===== src/rtl/arb_client.sv =====
// arb_client: requester-side agent for the 4-channel Req/Gnt arbiter.
// Each channel queues job tokens in a saturating counter, requests while work
// is pending, holds a grant for BURST cycles per job, then drops Req for one
// cycle (REL) so the arbiter can rotate. Sticky flags report counter overflow,
// starvation (watchdog in REQ) and grants received without a request.
//
// Optional feature macro: ARB_CLIENT_MUTEX_CHK_EN. When defined, MutexErr
// latches whenever two or more grants are seen at the same posedge. When not
// defined, MutexErr is tied low and no checker logic exists.
//
// Handshake: ReqN is a decode of the registered channel state (high in REQ
// and HOLD). GntN is sampled at posedge. A grant is legal only while ReqN is
// high; the holder must keep seeing GntN on every edge of its burst, or the
// burst is abandoned, the job is kept and the channel re-requests.
//
// dbg_state packs the four 2-bit channel states {ch3,ch2,ch1,ch0}
// (0 IDLE, 1 REQ, 2 HOLD, 3 REL).

module arb_client #(
    parameter int CNT_W = 3,
    parameter int BURST = 4,
    parameter int WDOG  = 64
) (
    input  logic               Clk,
    input  logic               Resetl,
    input  logic               Job0,
    input  logic               Job1,
    input  logic               Job2,
    input  logic               Job3,
    input  logic               Gnt0,
    input  logic               Gnt1,
    input  logic               Gnt2,
    input  logic               Gnt3,
    output logic               Req0,
    output logic               Req1,
    output logic               Req2,
    output logic               Req3,
    output logic               Busy0,
    output logic               Busy1,
    output logic               Busy2,
    output logic               Busy3,
    output logic               Done0,
    output logic               Done1,
    output logic               Done2,
    output logic               Done3,
    output logic [4*CNT_W-1:0] Pend,
    output logic [3:0]         Ovf,
    output logic [3:0]         Starve,
    output logic [3:0]         ProtErr,
    output logic               MutexErr,
    output logic [7:0]         dbg_state
);

    typedef enum logic [1:0] {
        ST_IDLE = 2'd0,
        ST_REQ  = 2'd1,
        ST_HOLD = 2'd2,
        ST_REL  = 2'd3
    } state_t;

    // Watchdog counter only has to reach WDOG, where it saturates.
    localparam int              WD_W       = $clog2(WDOG + 1);
    localparam logic [WD_W-1:0] WDOG_MAX   = WD_W'(WDOG);
    localparam logic [7:0]      BURST_INIT = 8'(BURST - 1);
    localparam logic [CNT_W-1:0] PEND_MAX  = '1;

    logic [3:0] job;
    logic [3:0] gnt;
    logic [3:0] req;
    logic [3:0] busy;
    logic [3:0] done;

    assign job = {Job3, Job2, Job1, Job0};
    assign gnt = {Gnt3, Gnt2, Gnt1, Gnt0};

    assign Req0  = req[0];
    assign Req1  = req[1];
    assign Req2  = req[2];
    assign Req3  = req[3];
    assign Busy0 = busy[0];
    assign Busy1 = busy[1];
    assign Busy2 = busy[2];
    assign Busy3 = busy[3];
    assign Done0 = done[0];
    assign Done1 = done[1];
    assign Done2 = done[2];
    assign Done3 = done[3];

    for (genvar c = 0; c < 4; c++) begin : g_ch
        state_t           state_q;
        state_t           state_d;
        logic [CNT_W-1:0] pend_q;
        logic [CNT_W-1:0] pend_d;
        logic [7:0]       burst_q;
        logic [7:0]       burst_d;
        logic [WD_W-1:0]  wd_q;
        logic [WD_W-1:0]  wd_d;
        logic             ovf_q;
        logic             ovf_d;
        logic             starve_q;
        logic             starve_d;
        logic             prot_q;
        logic             prot_d;
        logic             in_rel;
        logic             req_c;
        logic             busy_c;
        logic             done_c;

        assign in_rel = (state_q == ST_REL);

        // State register plus the per-channel counters and sticky flags.
        always_ff @(posedge Clk) begin
            if (!Resetl) begin
                state_q  <= ST_IDLE;
                pend_q   <= '0;
                burst_q  <= '0;
                wd_q     <= '0;
                ovf_q    <= 1'b0;
                starve_q <= 1'b0;
                prot_q   <= 1'b0;
            end else begin
                state_q  <= state_d;
                pend_q   <= pend_d;
                burst_q  <= burst_d;
                wd_q     <= wd_d;
                ovf_q    <= ovf_d;
                starve_q <= starve_d;
                prot_q   <= prot_d;
            end
        end

        // Pending-job counter: a job and a REL completion cancel out; a job
        // arriving at saturation is dropped and flagged.
        always_comb begin
            pend_d = pend_q;
            ovf_d  = ovf_q;
            if (job[c] && !in_rel) begin
                if (pend_q == PEND_MAX) begin
                    ovf_d = 1'b1;
                end else begin
                    pend_d = pend_q + 1'b1;
                end
            end else if (!job[c] && in_rel && (pend_q != '0)) begin
                pend_d = pend_q - 1'b1;
            end
        end

        // Next-state logic for the channel FSM.
        always_comb begin
            state_d = state_q;
            case (state_q)
                ST_IDLE: begin
                    if (pend_q != '0) begin
                        state_d = ST_REQ;
                    end
                end
                ST_REQ: begin
                    if (gnt[c]) begin
                        state_d = ST_HOLD;
                    end
                end
                ST_HOLD: begin
                    // Burst end wins over a missing grant: all BURST cycles
                    // were already covered by grants at that point.
                    if (burst_q == 8'd0) begin
                        state_d = ST_REL;
                    end else if (!gnt[c]) begin
                        state_d = ST_REQ;
                    end
                end
                ST_REL: begin
                    // Post-update count decides whether more work remains.
                    state_d = (pend_d != '0) ? ST_REQ : ST_IDLE;
                end
                default: state_d = ST_IDLE;
            endcase
        end

        // Burst counter, starvation watchdog and protocol checker.
        always_comb begin
            burst_d  = burst_q;
            wd_d     = wd_q;
            starve_d = starve_q;
            prot_d   = prot_q | (gnt[c] && (state_q == ST_IDLE || in_rel));
            case (state_q)
                ST_REQ: begin
                    if (gnt[c]) begin
                        burst_d = BURST_INIT;
                        wd_d    = '0;
                    end else if (wd_q != WDOG_MAX) begin
                        wd_d = wd_q + 1'b1;
                        if (wd_d == WDOG_MAX) begin
                            starve_d = 1'b1;
                        end
                    end
                end
                ST_HOLD: begin
                    wd_d = '0;
                    if (burst_q != 8'd0) begin
                        burst_d = burst_q - 8'd1;
                    end
                end
                default: begin
                    wd_d = '0;
                end
            endcase
        end

        // Moore outputs decoded from the registered state.
        always_comb begin
            req_c  = 1'b0;
            busy_c = 1'b0;
            done_c = 1'b0;
            case (state_q)
                ST_REQ:  req_c = 1'b1;
                ST_HOLD: begin
                    req_c  = 1'b1;
                    busy_c = 1'b1;
                end
                ST_REL:  done_c = 1'b1;
                default: ;
            endcase
        end

        assign req[c]                   = req_c;
        assign busy[c]                  = busy_c;
        assign done[c]                  = done_c;
        assign Pend[c*CNT_W +: CNT_W]   = pend_q;
        assign Ovf[c]                   = ovf_q;
        assign Starve[c]                = starve_q;
        assign ProtErr[c]               = prot_q;
        assign dbg_state[2*c +: 2]      = state_q;
    end

`ifdef ARB_CLIENT_MUTEX_CHK_EN
    logic mutex_q;
    logic multi_gnt;

    // Two or more grants: clearing the lowest set bit still leaves one set.
    assign multi_gnt = ((gnt & (gnt - 4'd1)) != 4'd0);

    // Sticky multi-grant flag.
    always_ff @(posedge Clk) begin
        if (!Resetl) begin
            mutex_q <= 1'b0;
        end else if (multi_gnt) begin
            mutex_q <= 1'b1;
        end
    end

    assign MutexErr = mutex_q;
`else
    assign MutexErr = 1'b0;
`endif

endmodule


===== config.mk =====
export PLATFORM = ihp-sg13g2
export DESIGN_NAME = arb_client
export DESIGN_NICKNAME = d
export VERILOG_FILES = /design/src/rtl/arb_client.sv
export SDC_FILE = /design/constraint.sdc
export NUM_CORES = 1
export LEC_CHECK = 0
export ABC_AREA = 1
export BUFFER_PORTS_ARGS = -buffer_cell sg13g2_buf_4
export CAP_MARGIN = 20
export CORE_UTILIZATION = 45
export CTS_BUF_LIST = sg13g2_buf_16
export CTS_CLUSTER_DIAMETER = 120
export DETAILED_ROUTE_END_ITERATION = 8
export GPL_TIMING_DRIVEN = 0
export PLACE_DENSITY = 0.73
export SETUP_SLACK_MARGIN = 0.4
export SLEW_MARGIN = 20
export SYNTH_ARGS = -nofsm -noshare
export SYNTH_HDL_FRONTEND = slang
export SYNTH_SLANG_ARGS = --single-unit
export TNS_END_PERCENT = 10

===== constraint.sdc =====
create_clock -name Clk -period 3.2 [get_ports Clk]
set_input_delay 0.32 -clock Clk [delete_from_list [all_inputs] [get_ports Clk]]
set_output_delay 0.32 -clock Clk [all_outputs]
set_load 0.01 [all_outputs]

==> impl_metrics.csv, run 1 <==
group,metric,value,unit
run_status,run_status,"complete, but fails checks",
run_status,violations,"max-fanout violations",
job,cap_viol_max_count,0,
synth,synthFlopType,"dfrbpq_1",
global_route,grt_overflow_total,0,
timing,timing.fmax,644,MHz
drt,wl_per_cell,17.8,um
synth,synth.distinct_cells,26,
setup_path,start_kind,"flop",
die,die_area,32200,sq um
synth,ys_warn_count,1,
layout,layout.nets,870,
global_route,grt_pass1_vias,4380,
synth,synth.avg_cell_area,13.6,sq um
synth,syn-instance-count,689,
clocking,clock_latency,220,ps
die,num_rows,37,
pwr,power_density,381,nW/um^2
synth,ys_seq_area_share,48.1,%
global_route,grt_pass1_wl,25.5,mm
placement,gp_congestion,0.472,
timing,drv_fanout,1,
timing,finalMaxSlewViolations,0,
layout,nFillCells,1152,
global_route,antenna_found_initial,0,
pwr,power,4.44,mW
clocking,cts_setup_buffers,0,
clocking,cts.sinks,92,
die,io_pins,55,
drt,drtIter0Drc,133,
timing,max-slew-margin-rel,88.1,%
global_route,grt_max_degree,17,
drt,dr_wl_metal3,6.48,mm
timing,fin_skew,6.44,ps
timing,timing.final.crit_share,48.5,%
layout,synthToLayoutAreaGrowth,24.2,%
setup_path,setup.worst_path.class,"flop to flop",
clocking,cts-root-buf,"buf_16",
timing,tns,0,ps
drt,topRoutingLayerUsed,"Metal4",
synth,synth_area_leaders,"dfrbpq_1 (48%), nor2_1 (8.6%), inv_1 (7.5%), nand2_1 (6.8%), a21oi_1 (5.1%)",
drt,vias_per_cell,4.98,
setup_path,crit_arrival,1640,ps
synth,synth_top_area_share,48.1,%
setup_path,critPathCaptureType,"flop",
timing,hold_slack,271,ps
synth,synth_most_common_cell,"inv_1",
clocking,cts_tree,"built",
layout,multi_input_area,3920,sq um
layout,final-seq-area,4510,sq um
drt,antenna_left,0,
clocking,cts_buffers,17,
layout,antenna_cells,0,
die,taps,0,
die,die_height,179,um
timing,period_minus_slack,1550,ps
drt,metal4_length,80,um
drt,wl_metal2,8.75,mm
synth,ys_top_cells_by_count,"inv_1 (130), nor2_1 (111), dfrbpq_1 (92)",
timing,finalSetupViolations,0,
clocking,hold_buffers,0,
setup_path,crit_fanout,8,
setup_path,worstPathRequired,3290,ps
clocking,clockBufferDepth,2,
pwr,p_leak,587,nW
layout,drive_above_1_share,15.5,%
timing,finalHoldViolations,0,
placement,hpwl,12.0,mm
die,coreArea,20100,sq um
drt,dr.pass1.iters,4,
hold_path,hold_class,"flop to flop",
timing,worstMarginPinSlew,298,ps
drt,dr_total_vias,4291,
timing,rsz0062_at_grt,"false",
global_route,track_usage,6.86,%
die,die_w,179,um
drt,route.detailed.drc,0,
die,initial_utilization,46.5,%
synth,netlist_area,9380,sq um
clocking,clkTransAtPathRegs,20,ps
clocking,ctsResizeCount,0,
synth,ys_ff_latch,92,
pwr,ir_drop,3.22,mV
placement,io_buffers,52,
clocking,htreeDepth,4,
synth,synth_top_cell_by_area,"dfrbpq_1",
drt,routed_wl,15.3,mm
power by group:
| group | switching [mW] | internal, mW | total, mW |
|---|---|---|---|
| logic | 0.800 | 0.545 | 1.34 |
| registers | 0.132 | 1.85 | 1.99 |
| clock network | 0.342 | 0.769 | 1.11 |
| total | 1.27 | 3.17 | 4.44 |
routing by layer:
| metal | global-route usage [%] | up-vias |
|---|---|---|
| Metal1 | - | 2470 |
| Metal2 | 17.4 | 1803 |
| Metal3 | 10.7 | 18 |
| Metal4 | 0 | 0 |
| Metal5 | 0 | - |
path summary, 6_finish.rpt:
| check | cells past startpoint | slack (ps) | end | startpoint |
|---|---|---|---|---|
| setup / recovery | 9 | 1650 | g_ch[0].burst_q[3]$_SDFFE_PN0P_ | g_ch[0].burst_q[0]$_SDFFE_PN0P_ |
| hold / removal | 1 | 270 | g_ch[0].wd_q[0]$_SDFFE_PP0P_ | g_ch[0].wd_q[0]$_SDFFE_PP0P_ |
| setup reg to reg | 9 | 1650 | g_ch[0].burst_q[3]$_SDFFE_PN0P_ | g_ch[0].burst_q[0]$_SDFFE_PN0P_ |
| hold reg to reg | 1 | 270 | g_ch[0].wd_q[0]$_SDFFE_PP0P_ | g_ch[0].wd_q[0]$_SDFFE_PP0P_ |
cell type report:
| class | instances | area share (%) |
|---|---|---|
| flip-flops and latches | 92 | 38.7 |
| multi-input cells | 441 | 33.6 |
| repair buffers | 61 | 7.04 |
| clock buffers | 17 | 6.62 |
| inverters | 132 | 6.39 |
| tie cells | 93 | 5.79 |
| plain buffers | 22 | 1.65 |
| clock inverters | 4 | 0.187 |
registers in the layout, indices dropped and copies added, names as in the netlist:
register       flops
g_ch.starve_q      4
g_ch.wd_q         28
g_ch.prot_q        4
g_ch.burst_q      32
g_ch.ovf_q         4
g_ch.state_q       8
g_ch.pend_q       12
through the flow:
step | cell area, sq um | utilization (%) | worst slack (ps) | std cells
after floorplan | 10000 | - | 2060 | 780
after detailed placement | 10900 | 53.9 | 1640 | 841
after global placement | 10800 | 53.6 | 1890 | 832
after CTS | 11600 | 57.8 | 1670 | 862
after global routing | 11600 | 57.8 | 1450 | 862
final | 11600 | 57.8 | 1650 | 862
layout by cell type (no fill, tap or decap), types with 34 or more instances in the layout:
master	n
a21oi_1	53
buf_4	52
dfrbpq_1	92
inv_1	134
nand2_1	88
nor2_1	111
nor3_1	35
o21ai_1	34
tiehi	92
critical path, stage by stage, from the launching register on:
cell	delay, ps
dfrbpq_1	200
nor2_2	100
nand3_1	190
nor3_2	160
nand4_1	220
nand2_2	100
buf_8	90
buf_1	190
o21ai_1	110
a21oi_2	70
kinds of logic after synthesis:
| group | share of synthesized area, % |
|---|---|
| flops | 48.1 |
| buf+inv | 9.99 |
| other cells | 0.155 |
| xor+xnor | 0.619 |
| simple gates | 30.9 |
| compound gates | 10.2 |
Note: power is estimated with default switching activity, not from simulation.
==> run 2: changes to the inputs <==
PLACE_DENSITY = 0.75   (was 0.73)
clock period = 1.25 ns   (was 3.2 ns; I/O delays follow)
==> impl_metrics.csv, run 2 (same netlist as run 1, synthesis figures left out) <==
group,metric,value,unit
drt,vias_per_cell,5.09,
drt,dr.pass1.iters,4,
timing,finalHoldViolations,0,
drt,route.detailed.drc,0,
layout,instances_no_fill,936,
drt,drtIter0Drc,267,
timing,worstMarginPinSlew,295,ps
layout,top_register,"g_ch.burst_q",
layout,nFillCells,1024,
timing,rsz0062_at_grt,"true",
setup_path,start_kind,"flop",
placement,gp_congestion,0.475,
die,initial_utilization,46.5,%
clocking,cts_tree,"built",
drt,dr_wl_metal3,7.11,mm
setup_path,crit_arrival,1390,ps
layout,final_common_cell,"inv_1",
run_status,run_status,"complete, but fails checks",
global_route,grt_pass1_vias,4619,
timing,finalSetupViolations,5,
timing,drv_fanout,1,
die,die_w,179,um
placement,hpwl,12.2,mm
timing,timing.final.crit_share,104,%
clocking,htreeDepth,4,
setup_path,crit_fanout,3,
placement,placedCellCount,841,
drt,wl_metal2,10.4,mm
layout,top_regs,"g_ch.burst_q x32, g_ch.wd_q x28, g_ch.pend_q x12",
placement,io_buffers,52,
layout,largest_reg_flops,32,
pwr,power_density,994,nW/um^2
setup_path,setup.worst_path.class,"flop to flop",
timing,period_minus_slack,1300,ps
placement,dp_slack,-253,ps
layout,drive_above_1_share,34.2,%
run_status,violations,"max-fanout violations, negative setup slack",
drt,routed_wl,18.2,mm
global_route,track_usage,7.83,%
setup_path,critPathCaptureType,"flop",
drt,wl_per_cell,19.5,um
die,die_area,32200,sq um
pwr,p_leak,535,nW
pwr,ir_drop,31.8,mV
pwr,power,12.9,mW
layout,synthToLayoutAreaGrowth,38.3,%
layout,final_cell_mix,"inv_1 (106), tiehi (92), buf_1 (76)",
drt,metal4_length,715,um
die,io_pins,55,
clocking,clock_latency,220,ps
global_route,antenna_found_initial,0,
layout,layout.nets,934,
timing,max-slew-margin-rel,88.2,%
hold_path,hold_class,"input port to flop",
clocking,cts-root-buf,"buf_16",
die,coreArea,20100,sq um
clocking,clockBufferDepth,2,
global_route,grt_max_degree,17,
timing,finalMaxSlewViolations,0,
clocking,hold_buffers,0,
clocking,clkTransAtPathRegs,30,ps
clocking,cts_buffers,17,
die,taps,0,
layout,antenna_cells,0,
timing,timing.fmax,771,MHz
job,cap_viol_max_count,0,
drt,antenna_left,0,
die,die_height,179,um
timing,worst_slack,-47.8,ps
drt,dr_total_vias,4767,
global_route,grt_pass1_wl,29.0,mm
setup_path,worstPathRequired,1340,ps
global_route,grt_overflow_total,0,
timing,fin_skew,5.11,ps
clocking,cts.sinks,92,
die,num_rows,37,
## run 2: layer usage
layer   GRT usage (%)  share of wire, %
Metal2           21.3                57
Metal3           11.1                39
Metal4              0               3.9
Metal5              0                 0
## run 2: critical path: stages (launching register included)
cell,delay [ps]
dfrbpq_2,180
nor2_2,70
nand3_1,130
buf_1,100
buf_1,60
buf_1,60
buf_1,60
buf_1,70
buf_2,90
nor2_2,60
inv_2,40
nand2_2,30
a21oi_2,50
o21ai_1,120
a21oi_2,40
## run 2: final timing paths
check | endpoint | start | cells past startpoint | slack, ps
max | g_ch[0].burst_q[5]$_SDFFE_PN0P_ | g_ch[0].burst_q[1]$_SDFFE_PN0P_ | 14 | -50
min | g_ch[3].prot_q$_SDFF_PN0_ | Gnt3 | 3 | 110
min reg2reg | g_ch[0].wd_q[0]$_SDFFE_PP0P_ | g_ch[0].wd_q[0]$_SDFFE_PP0P_ | 1 | 260
max reg2reg | g_ch[0].burst_q[5]$_SDFFE_PN0P_ | g_ch[0].burst_q[1]$_SDFFE_PN0P_ | 14 | -50
## run 2: through the flow
step / instance area [sq um] / hold slack, ps / TNS, ps / util (%)
2_1_floorplan: 10000 / 244 / 0 / -
3_3_place_gp: 10800 / 261 / -307 / 53.6
3_5_place_dp: 10900 / 264 / -3380 / 53.9
4_1_cts: 12800 / 80.3 / 0 / 63.3
5_1_grt: 13000 / 106 / -1700 / 64.4
6_report: 13000 / 107 / -106 / 64.4
## run 2: layout make-up
type                    count  area, sq um  area share (%)
multi-input cells         441         4400            34.0
plain buffers              22          192            1.48
tie cells                  93          675            5.21
inverters                 132          816            6.30
flip-flops and latches     92         4560            35.2
repair buffers            125         1470            11.4
clock buffers              17          771            5.95
clock inverters            14         76.2           0.588
## run 2: power by group
group          internal, mW  switching, mW
clock network          2.00          0.943
registers              4.80          0.348
logic                  2.23           2.57
total                  9.02           3.86
## run 2: what timing repair did
item	in CTS	in global routing
setup buffers	48	16
gates resized for setup	174	27
setup endpoints to repair	102	103
gates cloned	0	0
pin swaps	98	81
==> run 3: changes to the inputs <==
PLACE_DENSITY = 0.66   (was 0.75)
==> impl_metrics.csv, run 3 (same netlist as run 1, synthesis figures left out) <==
group,metric,value,unit
clocking,clockBufferDepth,2,
drt,routed_wl,17.9,mm
timing,hold_slack,107,ps
die,io_pins,55,
clocking,clkTransAtPathRegs,30,ps
placement,io_buffers,52,
setup_path,start_kind,"flop",
setup_path,cpMaxStageDelayCell,"dfrbpq_2",
layout,largest_reg_flops,32,
placement,gp_congestion,0.471,
timing,finalHoldViolations,0,
die,die_area,32200,sq um
global_route,track_usage,7.58,%
global_route,grt_overflow_total,0,
global_route,grt_max_degree,17,
drt,dr_total_vias,4838,
hold_path,min_to,"g_ch[1].prot_q$_SDFF_PN0_",
hold_path,hold-path-cell-count,3,
die,coreArea,20100,sq um
layout,synthToLayoutAreaGrowth,36.3,%
clocking,cts.sinks,92,
timing,timing.fmax,749,MHz
drt,drtIter0Drc,190,
layout,final_common_cell,"inv_1",
setup_path,r2r_setup_slack,-80,ps
clocking,cts_buffers,17,
timing,max-slew-margin-rel,88.7,%
pwr,p_leak,537,nW
timing,timing.final.crit_share,107,%
timing,worstMarginPinSlew,283,ps
layout,fin_area,12800,sq um
job,cap_viol_max_count,0,
layout,antenna_cells,0,
die,die_w,179,um
clocking,htreeDepth,4,
layout,final_cell_mix,"inv_1 (117), tiehi (92), buf_1 (80)",
pwr,power,12.6,mW
timing,tns,-250,ps
setup_path,path_cells,"nor2_2, buf_1, buf_1, buf_2, buf_2, buf_1, buf_1, buf_1, buf_1, buf_2, nand2_2, nand2_2, a21oi_2, o21ai_1, a21oi_2",
setup_path,r2r-end,"g_ch[0].burst_q[3]$_SDFFE_PN0P_",
die,taps,0,
global_route,grt_pass1_vias,4778,
drt,vias_per_cell,5.13,
hold_path,hold_class,"input port to flop",
drt,route.detailed.drc,0,
hold_path,hp-start,"Gnt1",
layout,drive_above_1_share,29.8,%
timing,drv_fanout,1,
global_route,antenna_found_initial,0,
layout,top_regs,"g_ch.burst_q x32, g_ch.wd_q x28, g_ch.pend_q x12",
drt,antenna_left,0,
clocking,cts_tree,"built",
global_route,grt_pass1_wl,28.3,mm
placement,place_area,10900,sq um
run_status,run_status,"complete, but fails checks",
die,die_height,179,um
timing,finalMaxSlewViolations,0,
drt,wl_per_cell,19.0,um
timing,finalSetupViolations,6,
setup_path,setup.worst_path.class,"flop to flop",
setup_path,critPathCaptureType,"flop",
setup_path,path_delay_family,"buffers and inverters",
die,num_rows,37,
layout,instances_no_fill,943,
pwr,ir_drop,24.8,mV
layout,nFillCells,1067,
timing,period_minus_slack,1330,ps
setup_path,worstPathRequired,1350,ps
setup_path,max_stage_delay,190,ps
setup_path,path_buf_inv,9,
setup_path,crit_arrival,1430,ps
die,initial_utilization,46.5,%
placement,hpwl,12.6,mm
pwr,power_density,987,nW/um^2
drt,dr.pass1.iters,4,
layout,layout.nets,941,
layout,top_register,"g_ch.burst_q",
layout,utilization,63.5,%
setup_path,crit_top_cell,"buf_1",
setup_path,crit_fanout,4,
setup_path,r2r_cells,15,
placement,placedCellCount,841,
clocking,clock_latency,220,ps
timing,fin_skew,8.35,ps
placement,dp_slack,-256,ps
setup_path,reg2reg_from,"g_ch[0].burst_q[0]$_SDFFE_PN0P_",
timing,worst_slack,-84.9,ps
clocking,cts-root-buf,"buf_16",
timing,rsz0062_at_grt,"true",
run_status,violations,"max-fanout violations, negative setup slack",
run 3: area by class of cell:
type	count	area (sq um)	share of cell area, %
Sequential cell	92	4550	35.6
Tie cell	93	675	5.28
Multi-Input combinational cell	441	4250	33.3
Inverter	132	797	6.23
Buffer	22	192	1.50
Timing Repair Buffer	132	1470	11.5
Clock buffer	17	771	6.03
Clock inverter	14	76.2	0.596
run 3: worst reg2reg max path, delay by kind of cell (launching register included):
family | cells | stage delay, ps
buffers and inverters | 9 | 630
and+or+nand+nor | 3 | 190
DFF | 1 | 190
AOI/OAI and AO/OA | 3 | 200
run 3: power breakdown:
group / internal [mW] / switching, mW
combinational: 2.03 / 2.50
sequential: 4.79 / 0.353
clock: 1.99 / 0.943
run 3: repair_timing:
action / in CTS / in global routing
hold endpoints to repair: 0 / 0
setup endpoints to repair: 102 / 103
pin swaps: 22 / 62
setup buffers: 55 / 16
resized for setup: 26 / 126
hold buffers: 0 / 0
run 3: per-layer routing:
metal	wire length (um)	GRT usage (%)	share of wire, %
Metal5	0	0	0
Metal4	708	0.154	3.9
Metal3	7140	11.3	40
Metal2	10100	19.8	56
run 3: how the worst max path moves through the flow:
stage                                         start                               to  slack (ps)  cells past startpoint
global placement    g_ch[1].state_q[0]$_SDFFE_PN0P_     g_ch[1].wd_q[5]$_SDFFE_PP0P_         -50                      8
CTS                 g_ch[0].burst_q[1]$_SDFFE_PN0P_  g_ch[0].state_q[1]$_SDFFE_PN0P_          10                     10
finish              g_ch[0].burst_q[0]$_SDFFE_PN0P_  g_ch[0].burst_q[3]$_SDFFE_PN0P_         -80                     15
detailed placement  g_ch[0].burst_q[0]$_SDFFE_PN0P_  g_ch[0].burst_q[4]$_SDFFE_PN0P_        -260                      9
global route        g_ch[0].burst_q[0]$_SDFFE_PN0P_  g_ch[0].burst_q[3]$_SDFFE_PN0P_        -170                     15
floorplan           g_ch[2].burst_q[0]$_SDFFE_PN0P_  g_ch[2].burst_q[2]$_SDFFE_PN0P_         110                     10
